==> config.mk <==
export PLATFORM = ihp-sg13g2
export DESIGN_NAME = sr_flag_arbiter_flat
export DESIGN_NICKNAME = d
export VERILOG_FILES = /design/src/rtl/sr_flag_arbiter_if.sv /design/src/rtl/sr_flag_arbiter.sv /design/src/flat_wrapper.sv
export SDC_FILE = /design/constraint.sdc
export NUM_CORES = 1
export LEC_CHECK = 0
export BUFFER_PORTS_ARGS = -buffer_cell sg13g2_buf_4
export CORE_AREA = 35 35 98 101
export CTS_CLUSTER_SIZE = 7
export DETAILED_ROUTE_END_ITERATION = 7
export DIE_AREA = 0 0 133 136
export PLACE_DENSITY = 0.56
export SLEW_MARGIN = 5
export SYNTH_ARGS = -nofsm -noshare
export SYNTH_HDL_FRONTEND = slang
export SYNTH_SLANG_ARGS = --single-unit
==> constraint.sdc <==
create_clock -name clk -period 2.4 [get_ports clk]
set_input_delay 0.36 -clock clk [delete_from_list [all_inputs] [get_ports clk]]
set_output_delay 0.36 -clock clk [all_outputs]
set_load 0.02 [all_outputs]
==> src/rtl/sr_flag_arbiter_if.sv <==
// rtl/sr_flag_arbiter_if.sv - request/grant and flag-bank bundle for sr_flag_arbiter
interface sr_flag_arbiter_if #(
    parameter int N_REQ   = 4,
    parameter int N_FLAGS = 8
);
    localparam int IDX_W = ($clog2(N_FLAGS) > 1) ? $clog2(N_FLAGS) : 1;

    logic [N_REQ-1:0]       req;
    logic [N_REQ-1:0]       op;
    logic [N_REQ*IDX_W-1:0] idx;
    logic [N_REQ-1:0]       gnt;
    logic [N_FLAGS-1:0]     flags;
    logic                   err;

    modport master (
        output req, op, idx,
        input  gnt, flags, err
    );

    modport slave (
        input  req, op, idx,
        output gnt, flags, err
    );
endinterface

==> src/rtl/sr_flag_arbiter.sv <==
// rtl/sr_flag_arbiter.sv - round-robin set/clear arbiter over a flag bank (optional auto-clear: SR_FLAG_AUTOCLR_EN)
module sr_flag_arbiter #(
    parameter int N_REQ       = 4,
    parameter int N_FLAGS     = 8,
    parameter int HOLD_CYCLES = 16
) (
    input  logic             clk,
    input  logic             rst_n,
    sr_flag_arbiter_if.slave bus
);
    localparam int IDX_W = ($clog2(N_FLAGS) > 1) ? $clog2(N_FLAGS) : 1;
    localparam int PTR_W = ($clog2(N_REQ) > 1) ? $clog2(N_REQ) : 1;

    // Parameter sanity checks at elaboration
    if (N_REQ < 2) begin : g_bad_nreq
        $error("sr_flag_arbiter: N_REQ must be >= 2");
    end
    if (N_FLAGS < 1) begin : g_bad_nflags
        $error("sr_flag_arbiter: N_FLAGS must be >= 1");
    end
    if (HOLD_CYCLES < 1) begin : g_bad_hold
        $error("sr_flag_arbiter: HOLD_CYCLES must be >= 1");
    end

    logic [PTR_W-1:0]   ptr;
    logic               win_valid;
    logic [PTR_W-1:0]   win_id;
    logic [N_REQ-1:0]   gnt_int;
    logic               grant_any;
    logic               g_op;
    logic [IDX_W-1:0]   g_idx;
    logic               in_range;
    logic [N_FLAGS-1:0] hit;
    logic [N_FLAGS-1:0] flags_q;
    logic               err_q;

    // Round-robin scan starting at ptr; descending loop so the closest requester to ptr wins
    always_comb begin
        int cand;
        win_valid = 1'b0;
        win_id    = '0;
        cand      = 0;
        for (int k = N_REQ - 1; k >= 0; k--) begin
            cand = int'(ptr) + k;
            if (cand >= N_REQ) begin
                cand = cand - N_REQ;
            end
            if (bus.req[cand]) begin
                win_valid = 1'b1;
                win_id    = PTR_W'(cand);
            end
        end
    end

    // One-hot grant, forced low while reset is asserted
    always_comb begin
        gnt_int = '0;
        for (int i = 0; i < N_REQ; i++) begin
            gnt_int[i] = rst_n & win_valid & (win_id == PTR_W'(i));
        end
    end

    assign grant_any = |gnt_int;
    assign bus.gnt   = gnt_int;

    // Select the winner's operation and flag index
    always_comb begin
        g_op  = 1'b0;
        g_idx = '0;
        for (int i = 0; i < N_REQ; i++) begin
            if (gnt_int[i]) begin
                g_op  = bus.op[i];
                g_idx = bus.idx[i*IDX_W +: IDX_W];
            end
        end
    end

    assign in_range = (int'(g_idx) < N_FLAGS);

    // Decode the single flag touched by the granted op (none when out of range)
    always_comb begin
        hit = '0;
        for (int i = 0; i < N_FLAGS; i++) begin
            hit[i] = grant_any & in_range & (g_idx == IDX_W'(i));
        end
    end

    // Pointer moves just past the winner; unchanged when nobody is granted
    always_ff @(posedge clk or negedge rst_n) begin
        if (!rst_n) begin
            ptr <= '0;
        end else if (grant_any) begin
            if (win_id == PTR_W'(N_REQ - 1)) begin
                ptr <= '0;
            end else begin
                ptr <= win_id + PTR_W'(1);
            end
        end
    end

    // Error pulse for a granted op whose index lies outside the flag bank
    always_ff @(posedge clk or negedge rst_n) begin
        if (!rst_n) begin
            err_q <= 1'b0;
        end else begin
            err_q <= grant_any & ~in_range;
        end
    end

`ifdef SR_FLAG_AUTOCLR_EN
    localparam int CNT_W = ($clog2(HOLD_CYCLES + 1) > 1) ? $clog2(HOLD_CYCLES + 1) : 1;

    logic [CNT_W-1:0] cnt [N_FLAGS];

    // Explicit op wins; otherwise a set flag counts down its hold and clears when it runs out
    always_ff @(posedge clk or negedge rst_n) begin
        if (!rst_n) begin
            flags_q <= '0;
            for (int i = 0; i < N_FLAGS; i++) begin
                cnt[i] <= '0;
            end
        end else begin
            for (int i = 0; i < N_FLAGS; i++) begin
                if (hit[i]) begin
                    flags_q[i] <= g_op;
                    cnt[i]     <= g_op ? CNT_W'(HOLD_CYCLES) : '0;
                end else if (flags_q[i]) begin
                    if (cnt[i] <= CNT_W'(1)) begin
                        flags_q[i] <= 1'b0;
                        cnt[i]     <= '0;
                    end else begin
                        cnt[i] <= cnt[i] - CNT_W'(1);
                    end
                end
            end
        end
    end
`else
    // Flags persist until an explicit clear or reset
    always_ff @(posedge clk or negedge rst_n) begin
        if (!rst_n) begin
            flags_q <= '0;
        end else begin
            for (int i = 0; i < N_FLAGS; i++) begin
                if (hit[i]) begin
                    flags_q[i] <= g_op;
                end
            end
        end
    end
`endif

    assign bus.flags = flags_q;
    assign bus.err   = err_q;

endmodule

==> src/flat_wrapper.sv <==
// flat-port wrapper written by rule: the top's interface ports become plain ports
module sr_flag_arbiter_flat 
#(
    parameter int N_REQ       = 4,
    parameter int N_FLAGS     = 8,
    parameter int HOLD_CYCLES = 16
)
  (clk, rst_n, bus_req, bus_op, bus_idx, bus_gnt, bus_flags, bus_err);
  sr_flag_arbiter_if #(.N_REQ(N_REQ), .N_FLAGS(N_FLAGS)) bus_i ();
  input  logic clk;
  input  logic rst_n;
  input wire logic [$bits(bus_i.req)-1:0] bus_req;
  input wire logic [$bits(bus_i.op)-1:0] bus_op;
  input wire logic [$bits(bus_i.idx)-1:0] bus_idx;
  output wire logic [$bits(bus_i.gnt)-1:0] bus_gnt;
  output wire logic [$bits(bus_i.flags)-1:0] bus_flags;
  output wire logic [$bits(bus_i.err)-1:0] bus_err;
  assign bus_i.req = bus_req;
  assign bus_i.op = bus_op;
  assign bus_i.idx = bus_idx;
  assign bus_gnt = bus_i.gnt;
  assign bus_flags = bus_i.flags;
  assign bus_err = bus_i.err;
  sr_flag_arbiter #(.N_REQ(N_REQ), .N_FLAGS(N_FLAGS), .HOLD_CYCLES(HOLD_CYCLES)) u_core (.clk(clk), .rst_n(rst_n), .bus(bus_i));
endmodule
# After elaboration in Yosys (flattened, before gate mapping)
# Cells that the tools add are included.
# op_classes
n_addsub	8
magnitude_cmp	8
n_eq_ne	10
n_mux	33
bitwise_logic	13
n_reduce_logical	3
# op_table
op	count
$lt 32x4->1 const B	4
$mux 32	4
$ge 32x4->1 const B	3
$sub 32x4->32 const B	3
$mux 1	16
$and 1x1->1	13
$eq 3x3->1 const B	4
$mux 3	4
$mux 2	5
$bmux 1 s2	4
$add 2x2->3 const B	2
$eq 3x2->1 const B	2
$eq 2x2->1 const B	2
$reduce_or 4->1	1
$sub 2x3->4 const B	1
$add 2x1->3 const B	1
$eq 3x1->1 const B	1
$ge 2x3->1 const B	1
$logic_not 3->1	1
$add 2x1->2 const B	1
$eq 2x1->1 const B	1
$logic_not 2->1	1
# totals
regBits	10
input_bits	22
out_inout_bits	13
elab_cells	84

# Longest topological paths before layout
# Gate-level depths: netlist of the first run.
# logic_depth
ltp_word	18
mapped_depth	7
mapped_depth_nobuf	6

# Least setup slack after synthesis of the first run
# No wires, ideal clock.
# synth_timing
kind	input-to-reg
start	input port bus_req[3]
end	register u_core.flags_q[0], in the netlist u_core.bus.flags[0]
setup_ps	122
arrival_ps	1420
t_required_ps	2278
path_slack_ps	858
cell_stages	7
path_buffers	1
cell_sequence	nand2b_1 o21ai_1 a221oi_1 buf_4 mux4_1 nor4_1 mux2_1
# synth_between
elab_chain_len	15
elab_cells_between_ends	40
classes_between	3 x eq/ne; 28 x mux; 6 x bitwise; 3 x reduce/logical
# synth_lines
element	line_no	source
from (decl)	flat_wrapper.sv:12	input wire logic [$bits(bus_i.req)-1:0] bus_req;
$bmux 1 s2	sr_flag_arbiter.sv:48	if (bus.req[cand]) begin
$mux 1 (implied by the code) (2 in series)	sr_flag_arbiter.sv:48	
$mux 1 / $mux 2 (equally long branches) (4 in series)	sr_flag_arbiter.sv:48	
$and 1x1->1 / $logic_not 2->1 (equally long branches)	sr_flag_arbiter.sv:59	gnt_int[i] = rst_n & win_valid & (win_id == PTR_W'(i));
$and 1x1->1	sr_flag_arbiter.sv:59	
$mux 3 (4 in series)	sr_flag_arbiter.sv:71	if (gnt_int[i]) begin
$logic_not 3->1	sr_flag_arbiter.sv:84	hit[i] = grant_any & in_range & (g_idx == IDX_W'(i));
$and 1x1->1	sr_flag_arbiter.sv:84	
to (signal, indexed assignment)	sr_flag_arbiter.sv:146	flags_q[i] <= g_op;
to (decl)	sr_flag_arbiter.sv:34	logic [N_FLAGS-1:0] flags_q;
# Several ways; a longest one is shown, not always the timed one. The select of a mux whose other input is x is not followed.
# A chain may end at the register's enable or synchronous reset.

# Worst setup path after layout of the first run
# Ends and elaborated chain as after synthesis.

==> impl_results.md, run 1 <==
- Worst Min Path Start: u_core.bus.flags[7]
- Mux contribution to synthesized area: about 29%
- Worst Skew: 0.001761 ns
- Synthesized area per cell: 18.59 µm²
- Synth cell types: 20
- Path depth of the worst reg2reg path: 6
- Pwr Total: 0.8144 mW
- Top post-synthesis cells by count: dfrbpq_1, inv_1, mux2_1
- IO Port Bufs: 33
- Layout cell share with drive strength beyond 1: 34.91%
- Max-fanout violation count: 0
- Sw Ratio: around 29%
- Initial DRC count: 70
- HP Class: reg -> reg
- Die area: 18,090 µm²
- Worst EP required: 2.44 ns
- FF-to-FF End: u_core.bus.flags[0]
- Avg WL per Cell: between 30 and 40 µm
- TritonCTS clock tree: done
- Post-route setup slack: 0.5983 ns
- Synthesized area: 1283 µm²
- Post-synthesis xor/xnor area fraction: 1.132%
- Design area: approximately 1800 µm²
- Clock Latency Late Sink: 0.16 ns
- N_diodes: 0
- Clock transition at the registers of the reported paths: 0.05 ns
- Final Wtd Congestion: between 0.5 and 0.6
- Ranking of synthesized cells by area: dfrbpq_1, mux4_1, mux2_1, inv_1, nor4_1
- Max H-tree Level: 1
- Largest net degree at the start of global routing: 9
- Max_cap viols: 0
- Largest family of logic cells by synthesized area: multiplexers
- Worst IR Drop VDD: 0.003437 V
- Int Power: 0.5784 mW
- # nets final: 130
- Post-synthesis sequential area ratio: 38.19%
- Total gr overflow: 0
- First-pass GRT wire length: 5054 µm
- Hold_buf cts: 0
- CTS root buffer: buf_2
- Area grow syn2layout: 38.90%
- Final worst-path cycle share: approximately 75%
- Power density over cell area: 457.1 nW/µm²
- Clk pwr share: 6.9%
- DRC Markers: 0
- Hold Path Stages: 1
- FMAX: 0.5550 GHz
- Starting Density: 33.73%
- CP Max Fanout: 8
- Placed inst area: 1755 µm²
- Status: finished, final reports clean
- Max-slew violation count: 0
- Total core area: 3803 µm²
- Synth area leader: dfrbpq_1
- Antenna violations before repair: 0
- Vias in the first global route: 701
- I/O pin cnt: 35
- Cell count after synthesis: 69
- Final setup TNS: 0 ns
- Worst slack at placement: slightly above 0.4 ns
- Gate power share: 48.0%
- Syn. warnings: 1
- Post-DP HPWL: roughly 3000 µm
- Die width: 133 µm
- Share of the synthesized area in the top cell type: a little under two fifths
- Compound-cell area share of the yosys netlist: under 10%
- Tot GR Track Use: 2.618%
- Post-DRT Antenna Nets: 0
- Post-synth top flop: dfrbpq_1
- P_sw: ~0.24 mW
- Filler cells: 224
- Simple-gate share of the synthesized area: 17.40%
- Seq pwr share: between 40% and 50%
- # rows: 16
- Syn Nets: 91
- Crit path time final: 1.802 ns
- Initial DRT Pass Iterations: 4
- Worst R2R Start: u_core.ptr[1]
- Routed vias/inst: between 5 and 6
- Fin. Hold Viols: 0
- N_taps: 0
- Sink Count: 10
- Number of CTS-inserted buffers: 3
- Final setup fails: 0
- Bufs on Longest Clock Path: 2
- Critical Path AT: 1.85 ns
- Crit start category: input pin
- DP Cell Count: 103
- Vias: 613
- Least-Margin Pin Slew: 0.4618 ns
- Final std cells w/o fill: 106
- RSZ-0062 raised after global routing: false
- Post-CTS resize count: 0
- Yosys reg bits: 10
- Drt total wl: about 3400 µm
- Hold Path End: u_core.bus.flags[7]
- Leak: 140.8 nW
- Worst reg2reg setup slack: 0.64 ns
- CP Class: in -> reg
- Max_slew headroom: between 80% and 90%
- Worst Setup End Kind: flop
- Die height: 136 µm
- Post-CTS Repair Setup Buffers: 0
[power groups by stage]
| stage | combinational [mW] | sequential (mW) | clock [mW] |
|---|---|---|---|
| after detailed placement | 0.400 | 0.373 | 0 |
| after CTS | 0.401 | 0.370 | 0.0584 |
| after global placement | 0.397 | 0.373 | 0 |
| after global routing | 0.424 | 0.374 | 0.0637 |
| final | 0.391 | 0.367 | 0.0564 |
| after floorplan | 0.216 | 0.400 | 0 |
[layer usage]
layer | track usage [%] | share of wire (%) | wire, µm | vias up
Metal1 | - | - | - | 342
Metal2 | 5.629 | 46 | 1535 | 271
Metal3 | 4.905 | 54 | 1821 | 0
Metal4 | 0 | 0 | 0 | 0
Metal5 | 0 | 0 | 0 | -
[sequential cells by signal, summed over array words and instances (netlist names)]
name	flops
u_core.bus.flags	8
u_core.ptr	2
[kinds of logic after synthesis]
group | after synthesis
compound gates | 8
xor+xnor | 1
buf+inv | 13
flops | 10
mux | 14
other cells | 1
simple gates | 22
[worst max-delay path, cell delays in order]
cell and delay, ns:
buf_4 0.08, nand2b_1 0.07, o21ai_1 0.05, a221oi_1 0.39
mux4_1 0.43, nor4_1 0.25, mux2_1 0.21
[cell usage in the layout (no fill, tap or decap)]
| cell | count |
|---|---|
| nor2b_2 | 1 |
| and2_1 | 1 |
| and3_1 | 2 |
| nor2_1 | 3 |
| a221oi_1 | 2 |
| nand2_1 | 1 |
| mux2_1 | 8 |
| tielo | 1 |
| buf_1 | 4 |
| o21ai_1 | 5 |
| xnor2_1 | 1 |
| inv_1 | 10 |
| a21oi_1 | 1 |
| dfrbpq_1 | 10 |
| buf_4 | 33 |
| buf_2 | 3 |
| nand4_1 | 4 |
| nor4_1 | 5 |
| nand2b_1 | 4 |
| nand3b_1 | 1 |
| mux4_1 | 6 |
[metrics by stage]
step / hold WS, ns / utilization [%]
floorplan: 0.3217 / -
global placement: 0.3112 / 46.14
detailed placement: 0.3135 / 46.14
CTS: 0.3286 / 46.85
global route: 0.3335 / 46.85
finish: 0.3248 / 46.85
[how the worst max path moves through the flow]
stage / from / endpoint / slack [ns]
after floorplan: bus_req[3] / u_core.bus.flags[0] / 0.86
after global placement: bus_req[3] / u_core.bus.flags[0] / 0.47
after detailed placement: bus_req[3] / u_core.bus.flags[0] / 0.41
after CTS: bus_req[3] / u_core.bus.flags[0] / 0.58
after global routing: bus_req[3] / u_core.bus.flags[0] / 0.48
final: bus_req[3] / u_core.bus.flags[0] / 0.60
[layout make-up]
class                           instances  area (µm²)  share of cell area (%)
Tie cell                                1       7.258                  0.4073
Inverter                               10       54.43                   3.055
Multi-Input combinational cell         45       694.9                   39.00
Timing Repair Buffer                   37       508.0                   28.51
Sequential cell                        10       489.9                   27.49
Clock buffer                            3       27.22                   1.527
Power figures use the tool's default switching activity.
==> run 2: changes to the inputs <==
Settings changed: ABC_AREA set to 1, PLACE_DENSITY 0.56 to 0.71.
Clock period 2.4 ns to 1.8 ns, I/O delays scaled along.
==> impl_results.md, run 2 <==
- TritonCTS clock tree: done
- Antenna violations before repair: 0
- Status: finished, final reports clean
- Placed inst area: 2270 µm²
- Layout cell share with drive strength beyond 1: 39.20%
- Count leader, synth: nand2_1
- Top post-synthesis cells by count: nand2_1, nand3_1, nor2_2
- Tot GR Track Use: 3.409%
- Clock transition at the registers of the reported paths: 0.05 ns
- Total gr overflow: 0
- Yosys reg bits: 10
- Commonest non-fill, non-tap cell in the layout: nand2_1
- Area grow syn2layout: 25.47%
- IO Port Bufs: 33
- Total core area: between 3000 and 4000 µm²
- Worst Skew: 0.001084 ns
- Routed vias/inst: around 5.4
- Power density over cell area: 728.8 nW/µm²
- # nets final: between 200 and 250
- Starting Density: 48.52%
- Worst path bufs/invs: 4
- Final setup fails: 0
- Crit start category: flop
- Critical Path AT: 1.42 ns
- Least-Margin Pin Slew: ~0.20 ns
- Hold slack: slightly below 0.3 ns
- DRC Markers: 0
- Die height: 136 µm
- Crit path max-delay cell type: dfrbpq_2
- Avg WL per Cell: 22.60 µm
- Drt total wl: 4497 µm
- CTS root buffer: buf_2
- Cell count after synthesis: ~160
- Worst Min Path Start: u_core.bus.flags[5]
- Post-DRT Antenna Nets: 0
- Bufs on Longest Clock Path: 2
- RSZ-0062 raised after global routing: false
- Max-fanout violation count: 0
- FMAX: 0.5934 GHz
- N_diodes: 0
- Syn. warnings: 1
- Post-synth top flop: dfrbpq_1
- Crit path time final: roughly 1.7 ns
- Worst Setup End Kind: primary output
- Routed length on Metal4: around 46 µm
- Number of CTS-inserted buffers: 3
- N_taps: 0
- Worst IR Drop VDD: approximately 0.012 V
- Leak: 107.2 nW
- Worst stage delay on the critical path: 0.25 ns
- Share of the synthesized area in the top cell type: a little over a quarter
- Final setup TNS: 0 ns
- Clock Latency Late Sink: between 0.15 and 0.2 ns
- Hold_buf cts: 0
- Pwr Total: 1.687 mW
- Vias: ~1,100
- Fin. Hold Viols: 0
- Sink Count: 10
- Routed Metal2 length: 2239 µm
- Most frequent cells in the layout: nand2_1, buf_4, nand3_1
- Initial DRT Pass Iterations: 4
- I/O pin cnt: 35
- Synth cell types: 21
- Initial DRC count: 68
- Final Wtd Congestion: 0.5297
- CP Max Fanout: 8
- Max H-tree Level: 1
- HP Class: reg -> reg
- Worst EP required: 1.53 ns
- Post-DP HPWL: 3923 µm
- Largest net degree at the start of global routing: 9
- Syn Nets: 183
- Post-synthesis sequential area ratio: between 20% and 30%
- Max-slew violation count: 0
- Ranking of synthesized cells by area: dfrbpq_1, nand2_1, nor2_2, nand2_2, nand3_1
- Design area: 2315 µm²
- Synth area leader: dfrbpq_1
- Synthesized area: roughly 1800 µm²
- First-pass GRT wire length: roughly 7000 µm
- Final worst-path cycle share: 93.62%
- Worst R2R Start: u_core.ptr[0]
- # rows: 16
- CP Class: reg -> out
- Vias in the first global route: 1,076
- Most common cell on crit path: nand2_1
- Max reg flops: 8
- Synthesized area per cell: approximately 11 µm²
- Die area: 18,090 µm²
- Crit path cell chain: buf_1 -> xor2_1 -> nor2_2 -> nor2_1 -> nand2_1 -> nand2_1 -> nand3_1 -> inv_4 -> nand2_2 -> inv_1 -> buf_4
- Critical Path Start: u_core.ptr[0]
- Max_cap viols: 0
- Top delay family on crit path: simple AND/OR/NAND/NOR gates
- Max_slew headroom: 91.86%
- Utilization after layout: approximately three fifths
- Die width: between 100 and 150 µm
- Metal3 wire length: 2211 µm
## run 2: cell type report
cell class,count,area [µm²]
multi-input combinational,131,1170
tie,1,7.258
timing repair buffer,38,517.1
clock buffer,3,27.22
sequential,10,491.7
fill,222,1488
inverter,16,101.6
## run 2: repair_timing
| item | in CTS | in global routing |
|---|---|---|
| setup buffers | 0 | 2 |
| endpoints found under the setup margin | 0 | 11 |
| gates resized for setup | 0 | 2 |
## run 2: path summary, 6_finish.rpt
path,endpoint,slack (ns),cells past startpoint
setup / recovery,bus_gnt[3],0.11,11
hold / removal,u_core.bus.flags[5],0.29,2
setup reg to reg,u_core.bus.flags[0],0.17,16
hold reg to reg,u_core.bus.flags[5],0.29,2
max in group asynchronous,u_core.ptr[1],1.24,2
min in group asynchronous,u_core.bus.flags[1],0.30,1
## run 2: power by group
group | switching, mW | internal [mW]
Combinational | 0.730 | 0.418
Clock | 0.0427 | 0.0331
Sequential | 0.0454 | 0.418
## run 2: worst register-to-register path: cells and delay by family (launching register included)
family	cells	stage delay, ns
xor gates and xnor gates	1	0.14
buffers and inverters	2	0.29
DFF	1	0.25
and+or+nand+nor	13	0.84
## run 2: routing by layer
metal,global-route usage (%),part of all wire (%),up-vias
Metal5,0,0,-
Metal4,0,1.0,0
Metal3,6.000,49,10
Metal2,7.835,50,483
Metal1,-,-,586
## run 2: through the flow
step                instances  setup WS [ns]
global placement          194         0.1581
finish                    199         0.1148
detailed placement        194         0.1023
CTS                       197       0.003730
floorplan                 161         0.4092
global route              199       0.009052
## run 2: cells by family after synthesis
| group | synth area share (%) |
|---|---|
| flops | 26.55 |
| simple gates | 56.74 |
| xor+xnor | 1.573 |
| buf+inv | 9.636 |
| compound gates | 5.111 |
| other cells | 0.3933 |
==> run 3: changes to the inputs <==
Clock period 1.8 ns to 2.1 ns, I/O delays scaled along.
==> impl_results.md, run 3 (same netlist as run 2, synthesis figures left out) <==
- Status: finished, final reports clean
- Top delay family on crit path: simple AND/OR/NAND/NOR gates
- Final worst-path cycle share: 88.78%
- Tot GR Track Use: 3.459%
- Largest net degree at the start of global routing: 9
- Final Wtd Congestion: 0.5308
- IO Port Bufs: 33
- Filler cells: between 200 and 250
- Post-DRT Antenna Nets: 0
- Worst path bufs/invs: 4
- Worst Setup End Kind: primary output
- CP Class: reg -> out
- Clock Latency Late Sink: 0.15 ns
- Antenna violations before repair: 0
- Crit path time final: around 1.9 ns
- Max reg flops: 8
- Commonest non-fill, non-tap cell in the layout: nand2_1
- Die height: between 100 and 150 µm
- Hold_buf cts: 0
- Die width: between 100 and 150 µm
- # rows: 16
- Initial DRT Pass Iterations: 4
- Max-slew violation count: 0
- Most frequent cells in the layout: nand2_1, buf_4, nand3_1
- Routed Metal2 length: 2413 µm
- Starting Density: about half
- Post-CTS Repair Setup Buffers: 0
- Sink Count: 10
- DRC Markers: 0
- First-pass GRT wire length: 7099 µm
- Most common cell on crit path: nand2_1
- Total core area: 3803 µm²
- Layout cell share with drive strength beyond 1: 38.58%
- Crit start category: flop
- Vias: about 1,100
- Number of CTS-inserted buffers: 3
- Vias in the first global route: 1,075
- Post-DP HPWL: 4146 µm
- Hold slack: 0.2932 ns
- Leak: 104.9 nW
- Routed vias/inst: 5.457
- N_taps: 0
- Drt total wl: 4678 µm
- Worst IR Drop VDD: 0.006649 V
- Initial DRC count: just over 70
- CTS root buffer: buf_2
- Routed length on Metal4: 87 µm
- I/O pin cnt: 35
- Power density over cell area: 627.4 nW/µm²
- Fin. Hold Viols: 0
- Clock transition at the registers of the reported paths: 0.05 ns
- CP Max Fanout: 8
- RSZ-0062 raised after global routing: false
- Final setup TNS: 0 ns
- Max_cap viols: 0
- Max-fanout violation count: 0
- Area grow syn2layout: 24.48%
- HP Class: reg -> reg
- Metal3 wire length: 2176 µm
- N_diodes: 0
- Crit path cell chain: buf_1 -> xor2_1 -> nor2_2 -> nor2_1 -> nand2_1 -> nand2_1 -> nand3_1 -> inv_4 -> nand2_2 -> inv_1 -> buf_4
- # nets final: 221
- Worst EP required: 1.78 ns
- TritonCTS clock tree: done
- Max_slew headroom: 91.68%
- Worst Skew: 0.0005317 ns
- Critical Path AT: 1.55 ns
- Least-Margin Pin Slew: around 0.21 ns
- Max H-tree Level: 1
- Total gr overflow: 0
- Die area: 18,090 µm²
- FMAX: 0.5363 GHz
- Crit path max-delay cell type: dfrbpq_1
- Avg WL per Cell: 23.75 µm
- Bufs on Longest Clock Path: 2
- Worst stage delay on the critical path: 0.24 ns
- Final setup fails: 0
- Post-CTS resize count: 0
run 3: cell count changes in the layout (fill, tap and decap cells not counted), sizes merged:
cell  change
buf       -2
run 3: through the flow:
stage	utilization, %	cell area [µm²]	power, mW	cells	setup WS [ns]
after floorplan	-	1845	1.160	161	0.7004
after global placement	59.69	2270	1.358	194	0.4295
after detailed placement	59.69	2270	1.387	194	0.3641
after CTS	60.40	2297	1.453	197	0.2194
after global routing	60.40	2297	1.559	197	0.07003
final	60.40	2297	1.441	197	0.2355
run 3: path summary, 6_finish.rpt:
check,cells after the start,to,from,slack [ns]
max,11,bus_gnt[3],u_core.ptr[0],0.24
min,2,u_core.bus.flags[5],u_core.bus.flags[5],0.29
max reg2reg,16,u_core.bus.flags[1],u_core.ptr[0],0.35
min reg2reg,2,u_core.bus.flags[5],u_core.bus.flags[5],0.29
max in group asynchronous,2,u_core.bus.flags[5],rst_n,1.49
min in group asynchronous,1,u_core.bus.flags[1],rst_n,0.35
run 3: tightest hold or removal path: cells and delay by family (launching register included):
family / cells / cell delay, ns
flip-flops: 1 / 0.19
AND/OR/NAND/NOR: 2 / 0.08
run 3: layout make-up:
| type | count | area [µm²] | area share (%) |
|---|---|---|---|
| Clock buffer | 3 | 27.22 | 1.185 |
| Inverter | 16 | 101.6 | 4.423 |
| Multi-Input combinational cell | 131 | 1170 | 50.95 |
| Sequential cell | 10 | 489.9 | 21.33 |
| Tie cell | 1 | 7.258 | 0.3160 |
| Timing Repair Buffer | 36 | 500.8 | 21.80 |
run 3: layer usage:
layer	up-vias	global-route usage, %	share of wire [%]
Metal5	-	0	0
Metal4	0	0	1.9
Metal3	22	5.843	47
Metal2	472	8.266	52
Metal1	581	-	-
run 3: report_power, final:
| group | switching [mW] | internal, mW | total, mW |
|---|---|---|---|
| logic | 0.640 | 0.349 | 0.989 |
| clock network | 0.0355 | 0.0283 | 0.0640 |
| registers | 0.0324 | 0.356 | 0.389 |
